### config.mk
export PLATFORM = ihp-sg13g2
export DESIGN_NAME = plab4_net_router_input_ctrl_sep_flat
export DESIGN_NICKNAME = d
export VERILOG_FILES = /design/src/rtl/plab4_net_router_input_ctrl_sep_if.sv /design/src/rtl/plab4_net_router_input_ctrl_sep.sv /design/src/flat_wrapper.sv
export SDC_FILE = /design/constraint.sdc
export NUM_CORES = 1
export LEC_CHECK = 0
export BUFFER_PORTS_ARGS = -buffer_cell sg13g2_buf_2
export CORE_ASPECT_RATIO = 0.75
export CORE_UTILIZATION = 58
export DETAILED_ROUTE_END_ITERATION = 6
export PLACE_DENSITY = 0.82
export SKIP_CTS_REPAIR_TIMING = 1
export SLEW_MARGIN = 20
export SYNTH_ARGS = -nofsm -noshare
export SYNTH_HDL_FRONTEND = slang
export SYNTH_SLANG_ARGS = --single-unit
### constraint.sdc
create_clock -name clk -period 1.55 [get_ports clk]
set_input_delay 0.2325 -clock clk [delete_from_list [all_inputs] [get_ports clk]]
set_output_delay 0.2325 -clock clk [all_outputs]
set_load 0.02 [all_outputs]
### src/rtl/plab4_net_router_input_ctrl_sep_if.sv
// Handshake and request bundle between one router input queue, its upstream
// sender and the three separate-wire output controllers.
interface plab4_net_router_input_ctrl_sep_if #(
   parameter int p_msg_nbits = 44
);
   logic                   in_val;
   logic                   in_rdy;
   logic [p_msg_nbits-1:0] in_msg;
   logic                   in_domain;

   logic                   reqs_p0;
   logic                   reqs_p1;
   logic                   reqs_p2;
   logic                   reqs_p0_domain;
   logic                   reqs_p1_domain;
   logic                   reqs_p2_domain;

   logic                   grants_p0;
   logic                   grants_p1;
   logic                   grants_p2;

   logic [p_msg_nbits-1:0] out_msg;
   logic                   out_domain;

   modport master (
      output in_val, in_msg, in_domain, grants_p0, grants_p1, grants_p2,
      input  in_rdy, reqs_p0, reqs_p1, reqs_p2,
             reqs_p0_domain, reqs_p1_domain, reqs_p2_domain,
             out_msg, out_domain
   );

   modport slave (
      input  in_val, in_msg, in_domain, grants_p0, grants_p1, grants_p2,
      output in_rdy, reqs_p0, reqs_p1, reqs_p2,
             reqs_p0_domain, reqs_p1_domain, reqs_p2_domain,
             out_msg, out_domain
   );
endinterface

### src/rtl/plab4_net_router_input_ctrl_sep.sv
// Ring-router input stage: circular message+domain queue, head route decode
// onto one of three separate request wires, dequeue on matching grant.
module plab4_net_router_input_ctrl_sep #(
   parameter int p_msg_nbits   = 44,
   parameter int p_dest_lsb    = 32,
   parameter int p_dest_nbits  = 2,
   parameter int p_num_routers = 4,
   parameter int p_router_id   = 0,
   parameter int p_num_entries = 4
) (
   input logic clk,
   input logic reset,
   plab4_net_router_input_ctrl_sep_if.slave ifc
);
   localparam int c_ptr_bits = $clog2(p_num_entries);
   localparam int c_cnt_bits = c_ptr_bits + 1;
   localparam int c_rt_bits  = $clog2(p_num_routers);

   localparam logic [c_cnt_bits-1:0] c_full = c_cnt_bits'(p_num_entries);
   localparam logic [c_cnt_bits-1:0] c_zero = {c_cnt_bits{1'b0}};
   localparam logic [c_rt_bits-1:0]  c_id   = c_rt_bits'(p_router_id);
   localparam logic [c_rt_bits:0]    c_half = (c_rt_bits + 1)'(p_num_routers / 2);

   // Low c_rt_bits of the dest field are the destination modulo the ring size,
   // so the subtraction wraps naturally; a forward distance of exactly half goes east.
   function automatic logic [2:0] route_fn(input logic [p_msg_nbits-1:0] msg);
      logic [c_rt_bits-1:0] fwd;
      fwd = msg[p_dest_lsb +: c_rt_bits] - c_id;
      if (fwd == {c_rt_bits{1'b0}}) begin
         route_fn = 3'b010;
      end else if ({1'b0, fwd} <= c_half) begin
         route_fn = 3'b100;
      end else begin
         route_fn = 3'b001;
      end
   endfunction

   logic [p_msg_nbits:0]  slots_r [p_num_entries];
   logic [c_ptr_bits-1:0] head_r;
   logic [c_ptr_bits-1:0] tail_r;
   logic [c_cnt_bits-1:0] count_r;

   logic                  valid_s;
   logic                  in_rdy_s;
   logic                  enq_s;
   logic                  deq_s;
   logic [p_msg_nbits:0]  head_slot_s;
   logic [2:0]            reqs_s;
   logic [2:0]            grants_s;

   assign grants_s = {ifc.grants_p2, ifc.grants_p1, ifc.grants_p0};

   // Head decode; everything is zeroed when empty or in reset so no stale data leaks.
   always_comb begin
      valid_s     = reset && (count_r != c_zero);
      in_rdy_s    = reset && (count_r != c_full);
      head_slot_s = {(p_msg_nbits + 1){1'b0}};
      reqs_s      = 3'b000;
      if (valid_s) begin
         head_slot_s = slots_r[head_r];
         reqs_s      = route_fn(head_slot_s[p_msg_nbits-1:0]);
      end else begin
         head_slot_s = {(p_msg_nbits + 1){1'b0}};
         reqs_s      = 3'b000;
      end
      enq_s = ifc.in_val && in_rdy_s;
      deq_s = |(reqs_s & grants_s);
   end

   assign ifc.in_rdy         = in_rdy_s;
   assign ifc.reqs_p0        = reqs_s[0];
   assign ifc.reqs_p1        = reqs_s[1];
   assign ifc.reqs_p2        = reqs_s[2];
   assign ifc.out_msg        = head_slot_s[p_msg_nbits-1:0];
   assign ifc.out_domain     = head_slot_s[p_msg_nbits];
   assign ifc.reqs_p0_domain = head_slot_s[p_msg_nbits];
   assign ifc.reqs_p1_domain = head_slot_s[p_msg_nbits];
   assign ifc.reqs_p2_domain = head_slot_s[p_msg_nbits];

   // Queue pointers and occupancy.
   always_ff @(posedge clk) begin
      if (!reset) begin
         head_r  <= {c_ptr_bits{1'b0}};
         tail_r  <= {c_ptr_bits{1'b0}};
         count_r <= c_zero;
      end else begin
         if (enq_s) tail_r <= tail_r + c_ptr_bits'(1);
         else       tail_r <= tail_r;
         if (deq_s) head_r <= head_r + c_ptr_bits'(1);
         else       head_r <= head_r;
         case ({enq_s, deq_s})
            2'b10:   count_r <= count_r + c_cnt_bits'(1);
            2'b01:   count_r <= count_r - c_cnt_bits'(1);
            default: count_r <= count_r;
         endcase
      end
   end

   // Slot storage; contents are only observable while counted as valid.
   always_ff @(posedge clk) begin
      if (enq_s) slots_r[tail_r] <= {ifc.in_domain, ifc.in_msg};
   end
endmodule

### src/flat_wrapper.sv
// flat-port wrapper written by rule: the top's interface ports become plain ports
module plab4_net_router_input_ctrl_sep_flat 
#(
   parameter int p_msg_nbits   = 44,
   parameter int p_dest_lsb    = 32,
   parameter int p_dest_nbits  = 2,
   parameter int p_num_routers = 4,
   parameter int p_router_id   = 0,
   parameter int p_num_entries = 4
)
  (clk, reset, ifc_in_val, ifc_in_msg, ifc_in_domain, ifc_grants_p0, ifc_grants_p1, ifc_grants_p2, ifc_in_rdy, ifc_reqs_p0, ifc_reqs_p1, ifc_reqs_p2, ifc_reqs_p0_domain, ifc_reqs_p1_domain, ifc_reqs_p2_domain, ifc_out_msg, ifc_out_domain);
  plab4_net_router_input_ctrl_sep_if #(.p_msg_nbits(p_msg_nbits)) ifc_i ();
  input logic clk;
  input logic reset;
  input wire logic [$bits(ifc_i.in_val)-1:0] ifc_in_val;
  input wire logic [$bits(ifc_i.in_msg)-1:0] ifc_in_msg;
  input wire logic [$bits(ifc_i.in_domain)-1:0] ifc_in_domain;
  input wire logic [$bits(ifc_i.grants_p0)-1:0] ifc_grants_p0;
  input wire logic [$bits(ifc_i.grants_p1)-1:0] ifc_grants_p1;
  input wire logic [$bits(ifc_i.grants_p2)-1:0] ifc_grants_p2;
  output wire logic [$bits(ifc_i.in_rdy)-1:0] ifc_in_rdy;
  output wire logic [$bits(ifc_i.reqs_p0)-1:0] ifc_reqs_p0;
  output wire logic [$bits(ifc_i.reqs_p1)-1:0] ifc_reqs_p1;
  output wire logic [$bits(ifc_i.reqs_p2)-1:0] ifc_reqs_p2;
  output wire logic [$bits(ifc_i.reqs_p0_domain)-1:0] ifc_reqs_p0_domain;
  output wire logic [$bits(ifc_i.reqs_p1_domain)-1:0] ifc_reqs_p1_domain;
  output wire logic [$bits(ifc_i.reqs_p2_domain)-1:0] ifc_reqs_p2_domain;
  output wire logic [$bits(ifc_i.out_msg)-1:0] ifc_out_msg;
  output wire logic [$bits(ifc_i.out_domain)-1:0] ifc_out_domain;
  assign ifc_i.in_val = ifc_in_val;
  assign ifc_i.in_msg = ifc_in_msg;
  assign ifc_i.in_domain = ifc_in_domain;
  assign ifc_i.grants_p0 = ifc_grants_p0;
  assign ifc_i.grants_p1 = ifc_grants_p1;
  assign ifc_i.grants_p2 = ifc_grants_p2;
  assign ifc_in_rdy = ifc_i.in_rdy;
  assign ifc_reqs_p0 = ifc_i.reqs_p0;
  assign ifc_reqs_p1 = ifc_i.reqs_p1;
  assign ifc_reqs_p2 = ifc_i.reqs_p2;
  assign ifc_reqs_p0_domain = ifc_i.reqs_p0_domain;
  assign ifc_reqs_p1_domain = ifc_i.reqs_p1_domain;
  assign ifc_reqs_p2_domain = ifc_i.reqs_p2_domain;
  assign ifc_out_msg = ifc_i.out_msg;
  assign ifc_out_domain = ifc_i.out_domain;
  plab4_net_router_input_ctrl_sep #(.p_msg_nbits(p_msg_nbits), .p_dest_lsb(p_dest_lsb), .p_dest_nbits(p_dest_nbits), .p_num_routers(p_num_routers), .p_router_id(p_router_id), .p_num_entries(p_num_entries)) u_core (.clk(clk), .reset(reset), .ifc(ifc_i));
endmodule
==> out/metrics.yaml, run 1 <==
placement:
  port_buffers: 102
  hpwl_um: 20600
  globalplace.congestion: 0.506
status:
  failed_checks: "max-fanout violations"
  status: "finished, violations left"
sta:
  fin_setup_tns_ns: 0
  fanout_violations: 1
  fin_skew_ns: 0.00580
  finalSetupViolCount: 0
  finalCriticalPeriod_ns: 1.53
  hold_viol: 0
  fin_crit_sh: 0.986
  slew_viol_final: 0
  rsz0062_at_grt: "yes"
  fin_hold_ws_ns: 0.0772
  fmax_ghz: 0.654
  worst_pin_slew_ns: 0.191
  worst_slew_margin_rel: 0.924
pwr:
  power_density_nw_per_um2: 833
  peakVddDrop_mv: 18.3
  p_leak_nw: 585
synthesis:
  ys_warn_count: 1
  synth_cell_type_count: 27
  syn_inst: 549
  synth_ff_type: "dfrbpq_1"
  ys_top_cells_by_area: "dfrbpq_1, mux2_1, mux4_1"
  synth-seq-cells: 189
  synth_top_area_share: 0.593
  syn_area_per_cell_sq_um: 28.4
  synthesis.area_sq_um: 15600
  synth_area_leader_cell: "dfrbpq_1"
  seq_area_frac_synth: 0.593
layout:
  nNetsFinal: 973
  area_growth_syn_to_layout_pct: 27.3
  antennaDiodeCount: 0
  final_cell_mix: "tiehi, dfrbpq_1, mux2_1"
  layout_commonest_cell: "tiehi"
  layout-drive-gt1-share: 0.228
  final_util: 0.751
grt:
  grt_pass1_vias: 5837
  overflow: 0
  grt_pass1_wl_um: 43100
  antenna_found_initial: 0
  track_usage: 0.0941
  grt_max_degree: 17
clock_network:
  clock_latency_ns: 0.37
  clockBufferDepth: 3
  cts.sinks: 189
  clk_pin_slew_ns: 0.03
  cts_tree: "done"
  cts_buffers: 49
  htree_levels: 5
  clockRootBuffer: "buf_8"
die:
  initial_core_util: 0.590
  rows: 37
  dieHeight_um: 177
  fp.dieArea_sq_um: 39700
  n_tap_cell: 0
  core_area_sq_um: 26500
  io_pins: 103
  die_w_um: 224
worst_setup_path:
  crit_arrival_ns: 1.30
  worst_setup_path_start_kind: "flip-flop"
  r2r_cells: 9
  crit_fanout: 5
  cp-end-kind: "output pin"
  worstSetupPathType: "flip-flop to output pin"
  required_ns: 1.32
min_path:
  hold_path.class: "input pin to flip-flop"
  hold_depth: 2
routing:
  wl_um: 27700
  wl_metal2_um: 15900
  avgRoutedWirePerCell_um: 30.0
  wl_metal3_um: 11400
  detail-route-antenna-nets: 0
  post-route-drc-count: 0
  first_iter_violations: 224
  dr.pass1.iters: 4
  wl_metal4_um: 357
  vias_per_cell: 5.72
  vias: 5279
flow_run:
  drv.max_cap_violation_count: 0
-- layout make-up --
cell class,instances,area [sq um]
Clock buffer,49,1500
Fill cell,983,6580
Clock inverter,3,16.3
Timing Repair Buffer,175,1810
Multi-Input combinational cell,315,5890
Inverter,3,18.1
Sequential cell,189,9270
Tie cell,189,1370
-- kinds of logic (layout without fill, tap and decap cells) --
logic type	Yosys count	count (layout)	share of synthesized area
other cells	1	189	0.000465
flops	189	189	0.593
buf+inv	44	230	0.0310
compound gates	8	8	0.00558
simple gates	75	75	0.0442
mux	226	226	0.320
xor+xnor	6	6	0.00558
-- synth_stat cells (3+ instances only) --
master and instances:
mux2_1 181, a21oi_1 3, buf_1 16, nor3_1 3, nor2_1 10, buf_4 16
dfrbpq_1 189, nand3b_1 4, xnor2_1 4, and2_1 49, mux4_1 45, buf_2 8
nand3_1 3
-- critical path, cell delays in order (launching register included) --
cell,delay [ns]
dfrbpq_2,0.24
buf_8,0.12
buf_4,0.13
mux4_1,0.26
and2_1,0.09
buf_2,0.09
-- per-stage QoR --
step,area (sq um),std cells,power (mW),setup WS [ns]
after floorplan,17000,737,11.0,0.182
after global placement,18000,868,11.7,-0.00799
after detailed placement,18000,868,11.8,-0.0863
after CTS,19600,920,16.4,-0.306
after global routing,19900,923,17.1,-0.0580
final,19900,923,16.6,0.0214
-- flip-flops by register name, summed over array words and instances (netlist names), named ones only --
| register | cells |
|---|---|
| u_core.head_r | 2 |
| u_core.tail_r | 2 |
| u_core.count_r | 3 |
| u_core.slots_r | 180 |
-- report_power, final --
group | switching [mW] | total [mW] | internal (mW)
logic | 1.16 | 3.06 | 1.89
clock network | 1.48 | 4.55 | 3.07
registers | 0.510 | 8.95 | 8.44
-- routing by layer --
metal,vias up,global-route usage,share of wire
Metal2,2432,0.249,0.57
Metal5,-,0,0
Metal3,72,0.141,0.41
Metal4,0,0,0.013
Metal1,2775,-,-
-- worst paths after layout --
kind                                    from                               to  slack, ns
min reg2reg  u_core.slots_r[0][18]$_DFFE_PP_  u_core.slots_r[0][18]$_DFFE_PP_       0.31
min                           ifc_in_msg[29]  u_core.slots_r[3][29]$_DFFE_PP_       0.08
max                                flip-flop                   ifc_out_msg[4]       0.02
max reg2reg                        flip-flop   u_core.count_r[1]$_SDFFE_PN0P_       0.07
Power figures use the tool's default switching activity.
==> inputs of run 2 (changes only) <==
- ABC_AREA: default -> 1
==> out/metrics.yaml, run 2 <==
status:
  status: "finished, violations left"
  failed_checks: "max-fanout violations"
sta:
  worst_slew_margin_rel: 0.920  # -0.00408
  fin_hold_ws_ns: 0.0409  # -0.0363 ns
  worst_pin_slew_ns: 0.202  # +0.0102 ns
  fin_crit_sh: 0.983  # -0.00284
  fin_setup_tns_ns: 0  # unchanged
  rsz0062_at_grt: "yes"
  slew_viol_final: 0  # unchanged
  finalCriticalPeriod_ns: 1.52  # -0.00441 ns
  fin_skew_ns: 0.00907  # +0.00327 ns
  fanout_violations: 1  # unchanged
  finalSetupViolCount: 0  # unchanged
  fmax_ghz: 0.656  # +0.29%
  hold_viol: 0  # unchanged
grt:
  grt_max_degree: 17  # unchanged
  track_usage: 0.0991  # +0.00502
  antenna_found_initial: 0  # unchanged
  grt_pass1_wl_um: 49600  # +15%
  grt_pass1_vias: 7887  # +35%
  overflow: 0  # unchanged
synthesis:
  synth_cell_type_count: 24  # -11%
  syn_inst: 1056  # +92%
  yosysMostFrequentCell: "o21ai_1"
  synth-seq-cells: 189  # unchanged
  synth_common_cells: "o21ai_1, nand2_1, dfrbpq_1"
  synth_top_area_share: 0.564  # -0.0294
  syn_area_per_cell_sq_um: 15.6  # -45%
  synthesis.area_sq_um: 16400  # +5.2%
  ys_warn_count: 1  # unchanged
  ys_top_cells_by_area: "dfrbpq_1, o21ai_1, nand2_1"
  seq_area_frac_synth: 0.564  # -0.0294
  synth_ff_type: "dfrbpq_1"
  synth_area_leader_cell: "dfrbpq_1"
worst_setup_path:
  r2r_cells: 13  # +4
  rrSetupSlack_ns: 0.11  # +0.04 ns
  worstReg2RegEnd: "u_core.count_r[2]$_SDFFE_PN0P_"
  required_ns: 1.32  # about the same
  crit_arrival_ns: 1.29  # about the same
  worstSetupPathType: "flip-flop to output pin"
  cp-end-kind: "output pin"
  crit_fanout: 8  # +3
  worst_setup_path_start_kind: "flip-flop"
layout:
  largest_register: "u_core.slots_r"
  num-fill-cells: 1145  # +16%
  area_growth_syn_to_layout_pct: 32.2
  layout-drive-gt1-share: 0.202  # -0.0260
  largest_reg_flops: 180  # unchanged
  final_cell_mix: "o21ai_1, nand2_1, tiehi"
  layout_commonest_cell: "o21ai_1"
  nNetsFinal: 1509  # +55%
  final_util: 0.780  # +0.0287
  antennaDiodeCount: 0  # unchanged
  top_regs: "u_core.slots_r (180), u_core.count_r (3)"
min_path:
  hold_depth: 3  # +1
  hold_end: "u_core.count_r[0]$_SDFFE_PN0P_"
  hold_path.class: "input pin to flip-flop"
  worstHoldStart: "reset"
clock_network:
  clock_latency_ns: 0.38  # about the same
  htree_levels: 5  # unchanged
  clk_pin_slew_ns: 0.03  # about the same
  clockRootBuffer: "buf_8"
  cts_tree: "done"
  cts.sinks: 189  # unchanged
  cts_buffers: 49  # unchanged
  clockBufferDepth: 3  # unchanged
die:
  n_tap_cell: 0  # unchanged
  fp.dieArea_sq_um: 41500  # +4.3%
  initial_core_util: 0.590  # about the same
  core_area_sq_um: 27900  # +5.3%
  die_w_um: 229  # +2.2%
  dieHeight_um: 181  # +2.1%
  rows: 38  # +2.7%
  io_pins: 103  # unchanged
routing:
  detail-route-antenna-nets: 0  # unchanged
  wl_um: 32800  # +19%
  vias: 7828  # +48%
  first_iter_violations: 411  # +83%
  dr.pass1.iters: 4  # unchanged
  post-route-drc-count: 0  # unchanged
  vias_per_cell: 5.37  # -6.2%
  avgRoutedWirePerCell_um: 22.5  # -25%
placement:
  hpwl_um: 23400  # +14%
  port_buffers: 102  # unchanged
  globalplace.congestion: 0.492  # -2.8%
pwr:
  p_leak_nw: 552  # -5.5%
  peakVddDrop_mv: 10.1  # -45%
  total_power_mw: 16.9  # +1.8%
  power_density_nw_per_um2: 776  # -6.9%
flow_run:
  drv.max_cap_violation_count: 0  # unchanged
run 2: cell count changes in the layout (fill, tap and decap cells not counted), sizes merged, moves of 4 or more:
cell / previous run / this run
nand2: 1 / 205
o21ai: 2 / 224
a21oi: 4 / 91
nand3: 3 / 55
mux2: 181 / 0
nand3b: 4 / 0
mux4: 45 / 0
inv: 6 / 107
buf: 224 / 289
nand2b: 1 / 88
and2: 49 / 2
xnor2: 4 / 0
run 2: metal layers:
metal / share of wire / global-route usage / vias to the layer above / wire [um]
Metal5: 0 / 0 / - / 0
Metal4: 0.019 / 0 / 0 / 630
Metal3: 0.44 / 0.169 / 131 / 14300
Metal2: 0.54 / 0.232 / 3494 / 17800
Metal1: - / - / 4203 / -
run 2: worst max path at each step:
| stage | start | slack (ns) | cells past startpoint | end |
|---|---|---|---|---|
| final | flip-flop | 0.03 | 8 | ifc_reqs_p2_domain |
| after global routing | flip-flop | -0.07 | 7 | ifc_out_msg[29] |
| after CTS | flip-flop | -0.36 | 7 | ifc_out_msg[10] |
| after detailed placement | reset | -0.009 | 9 | u_core.slots_r[1][39]$_DFFE_PP_ |
| after global placement | flip-flop | 0.08 | 7 | ifc_out_msg[10] |
| after floorplan | flip-flop | 0.27 | 7 | ifc_reqs_p0_domain |
run 2: worst max-delay path, stage by stage (launching register included):
cell      delay [ns]
dfrbpq_2        0.23
inv_4           0.07
buf_16          0.10
buf_8           0.08
nand2b_1        0.05
nand3_1         0.12
a21oi_2         0.10
buf_8           0.10
buf_8           0.07
run 2: where the power goes:
group / internal [mW] / switching (mW)
Clock: 3.07 / 1.53
Combinational: 1.70 / 1.87
Sequential: 8.28 / 0.425
run 2: logic make-up (layout without fill, tap and decap cells):
kind of cell	count (synthesis)	count (layout)	share of synthesized area
simple gates	370	370	0.184
flops	189	189	0.564
other cells	1	189	0.000442
compound gates	315	315	0.174
buf+inv	181	396	0.0776
run 2: metrics by stage:
step / area, sq um / worst slack (ns) / std cells
after global routing: 21700 / -0.0698 / 1459
after global placement: 19100 / 0.0807 / 1393
after floorplan: 17800 / 0.266 / 1244
after CTS: 20600 / -0.359 / 1445
final: 21700 / 0.0258 / 1459
after detailed placement: 19100 / -0.00948 / 1393
run 2: cell type report:
cell class / count / area [sq um] / share of cell area
Multi-Input combinational cell: 685 / 6070 / 0.279
Clock buffer: 49 / 1500 / 0.0692
Clock inverter: 3 / 16.3 / 0.000752
Tie cell: 189 / 1370 / 0.0631
Sequential cell: 189 / 9260 / 0.426
Timing Repair Buffer: 240 / 2900 / 0.134
Inverter: 104 / 597 / 0.0275
==> inputs of run 3 (changes only) <==
- PLACE_DENSITY: 0.82 -> 0.92
==> out/metrics.yaml, run 3 (same netlist as run 2, synthesis figures left out) <==
die:
  initial_core_util: 0.590  # unchanged
  n_tap_cell: 0  # unchanged
  dieHeight_um: 181  # unchanged
  fp.dieArea_sq_um: 41500  # unchanged
  rows: 38  # unchanged
  core_area_sq_um: 27900  # unchanged
  die_w_um: 229  # unchanged
  io_pins: 103  # unchanged
layout:
  fin_area_sq_um: 21600  # -0.54%
  antennaDiodeCount: 0  # unchanged
  final_cell_mix: "o21ai_1, nand2_1, tiehi"
  nNetsFinal: 1505  # -0.27%
  largest_register: "u_core.slots_r"
  area_growth_syn_to_layout_pct: 31.5
  layout_commonest_cell: "o21ai_1"
  largest_reg_flops: 180  # unchanged
  top_regs: "u_core.slots_r (180), u_core.count_r (3)"
  num-fill-cells: 1052  # -8.1%
  layout-drive-gt1-share: 0.197  # -0.00494
worst_setup_path:
  worstSetupPathType: "flip-flop to output pin"
  worstReg2RegEnd: "u_core.count_r[2]$_SDFFE_PN0P_"
  r2r_cells: 14  # +1
  cp-end-kind: "output pin"
  crit_fanout: 6  # -2
  crit_path_end: "ifc_reqs_p2"
  crit_arrival_ns: 1.30  # about the same
  rrSetupSlack_ns: 0.07  # -0.04 ns
  worst_setup_path_start_kind: "flip-flop"
  required_ns: 1.32  # about the same
clock_network:
  clk_pin_slew_ns: 0.03  # about the same
  clockBufferDepth: 3  # unchanged
  clock_latency_ns: 0.37  # about the same
  clockRootBuffer: "buf_8"
  cts_tree: "done"
  htree_levels: 5  # unchanged
  cts.sinks: 189  # unchanged
  cts_buffers: 49  # unchanged
sta:
  fmax_ghz: 0.652  # -0.67%
  worst_slew_margin_rel: 0.909  # -0.0102
  hold_viol: 0  # unchanged
  worst_pin_slew_ns: 0.227  # +0.0255 ns
  fin_skew_ns: 0.00494  # -0.00413 ns
  rsz0062_at_grt: "yes"
  finalSetupViolCount: 0  # unchanged
  fin_setup_tns_ns: 0  # unchanged
  fanout_violations: 1  # unchanged
  slew_viol_final: 0  # unchanged
  finalCriticalPeriod_ns: 1.53  # +0.0103 ns
  fin_crit_sh: 0.990  # +0.00667
grt:
  antenna_found_initial: 0  # unchanged
  grt_pass1_wl_um: 51800  # +4.5%
  grt_max_degree: 17  # unchanged
  overflow: 0  # unchanged
  track_usage: 0.104  # +0.00456
  grt_pass1_vias: 8135  # +3.1%
pwr:
  clkPwrFrac: 0.270  # -0.003
  p_sw_mw: 3.92  # +2.6%
  seqPwrFrac: 0.515  # about the same
  swShare: 0.232  # +0.00498
  peakVddDrop_mv: 8.83  # -13%
  internal_power_mw: 13.0  # -0.22%
  p_leak_nw: 578  # +4.6%
  power_density_nw_per_um2: 784  # +0.97%
  combPwrFrac: 0.215  # +0.004
routing:
  vias_per_cell: 5.72  # +6.7%
  vias: 8327  # +6.4%
  post-route-drc-count: 0  # unchanged
  wl_um: 34900  # +6.3%
  avgRoutedWirePerCell_um: 24.0  # +6.6%
  first_iter_violations: 548  # +33%
  dr.pass1.iters: 5  # +1
  detail-route-antenna-nets: 0  # unchanged
placement:
  hpwl_um: 24300  # +3.9%
  port_buffers: 102  # unchanged
  place_area_sq_um: 19100  # -0.27%
  globalplace.congestion: 0.492  # about the same
min_path:
  hold_path.class: "input pin to flip-flop"
flow_run:
  drv.max_cap_violation_count: 0  # unchanged
status:
  failed_checks: "max-fanout violations"
  status: "finished, violations left"
==> run 3: changes by cell type in the layout (fill, tap and decap cells not counted), sizes merged <==
cell and delta:
buf -4
==> run 3: how the worst min path moves through the flow <==
stage          slack (ns)                            start                         endpoint  cells after the start
2_1_floorplan        0.26    u_core.head_r[1]$_SDFFE_PN0P_                        flip-flop                      1
3_3_place_gp         0.27    u_core.head_r[1]$_SDFFE_PN0P_    u_core.head_r[1]$_SDFFE_PN0P_                      1
3_5_place_dp         0.28  u_core.slots_r[0][10]$_DFFE_PP_  u_core.slots_r[0][10]$_DFFE_PP_                      2
4_1_cts              0.03                            reset   u_core.count_r[0]$_SDFFE_PN0P_                      3
5_1_grt              0.02                            reset   u_core.count_r[0]$_SDFFE_PN0P_                      3
6_report             0.04                            reset   u_core.count_r[0]$_SDFFE_PN0P_                      3
==> run 3: per-stage QoR <==
stage / std cells / worst slack (ns) / power (mW) / hold WS, ns / util
6_report: 1455 / 0.0154 / 16.9 / 0.0382 / 0.776
4_1_cts: 1447 / -0.275 / 16.2 / 0.0250 / 0.739
5_1_grt: 1455 / -0.0862 / 17.5 / 0.0188 / 0.776
3_3_place_gp: 1394 / 0.135 / 11.4 / 0.274 / 0.684
2_1_floorplan: 1244 / 0.266 / 10.6 / 0.256 / -
3_5_place_dp: 1395 / 0.0194 / 11.6 / 0.279 / 0.684
==> run 3: worst max-delay path: stages (launching register included) <==
cell and delay (ns):
dfrbpq_2 0.25, inv_8 0.06, buf_8 0.08, nand2_1 0.03, nand3_1 0.13, nand2_2 0.10
nor2_2 0.05, inv_2 0.03, and2_1 0.10, buf_8 0.08
==> run 3: layout make-up <==
class                           count  area [sq um]  area share
Sequential cell                   189          9260       0.429
Inverter                          104           595      0.0275
Multi-Input combinational cell    685          6110       0.283
Clock inverter                      3          16.3    0.000756
Timing Repair Buffer              236          2750       0.127
Tie cell                          189          1370      0.0635
Clock buffer                       49          1500      0.0696
==> run 3: power by group through the flow <==
stage | registers (mW) | clock network (mW) | logic (mW)
floorplan | 8.59 | 0 | 2.04
global placement | 8.70 | 0 | 2.70
detailed placement | 8.74 | 0 | 2.84
CTS | 8.70 | 4.59 | 2.89
global route | 8.81 | 4.80 | 3.94
finish | 8.72 | 4.57 | 3.64
==> run 3: layer usage <==
metal,GRT usage,up-vias,wire length [um]
Metal2,0.265,3805,19300
Metal5,0,-,19
Metal1,-,4206,-
Metal3,0.158,314,13900
Metal4,0.00165,2,1630
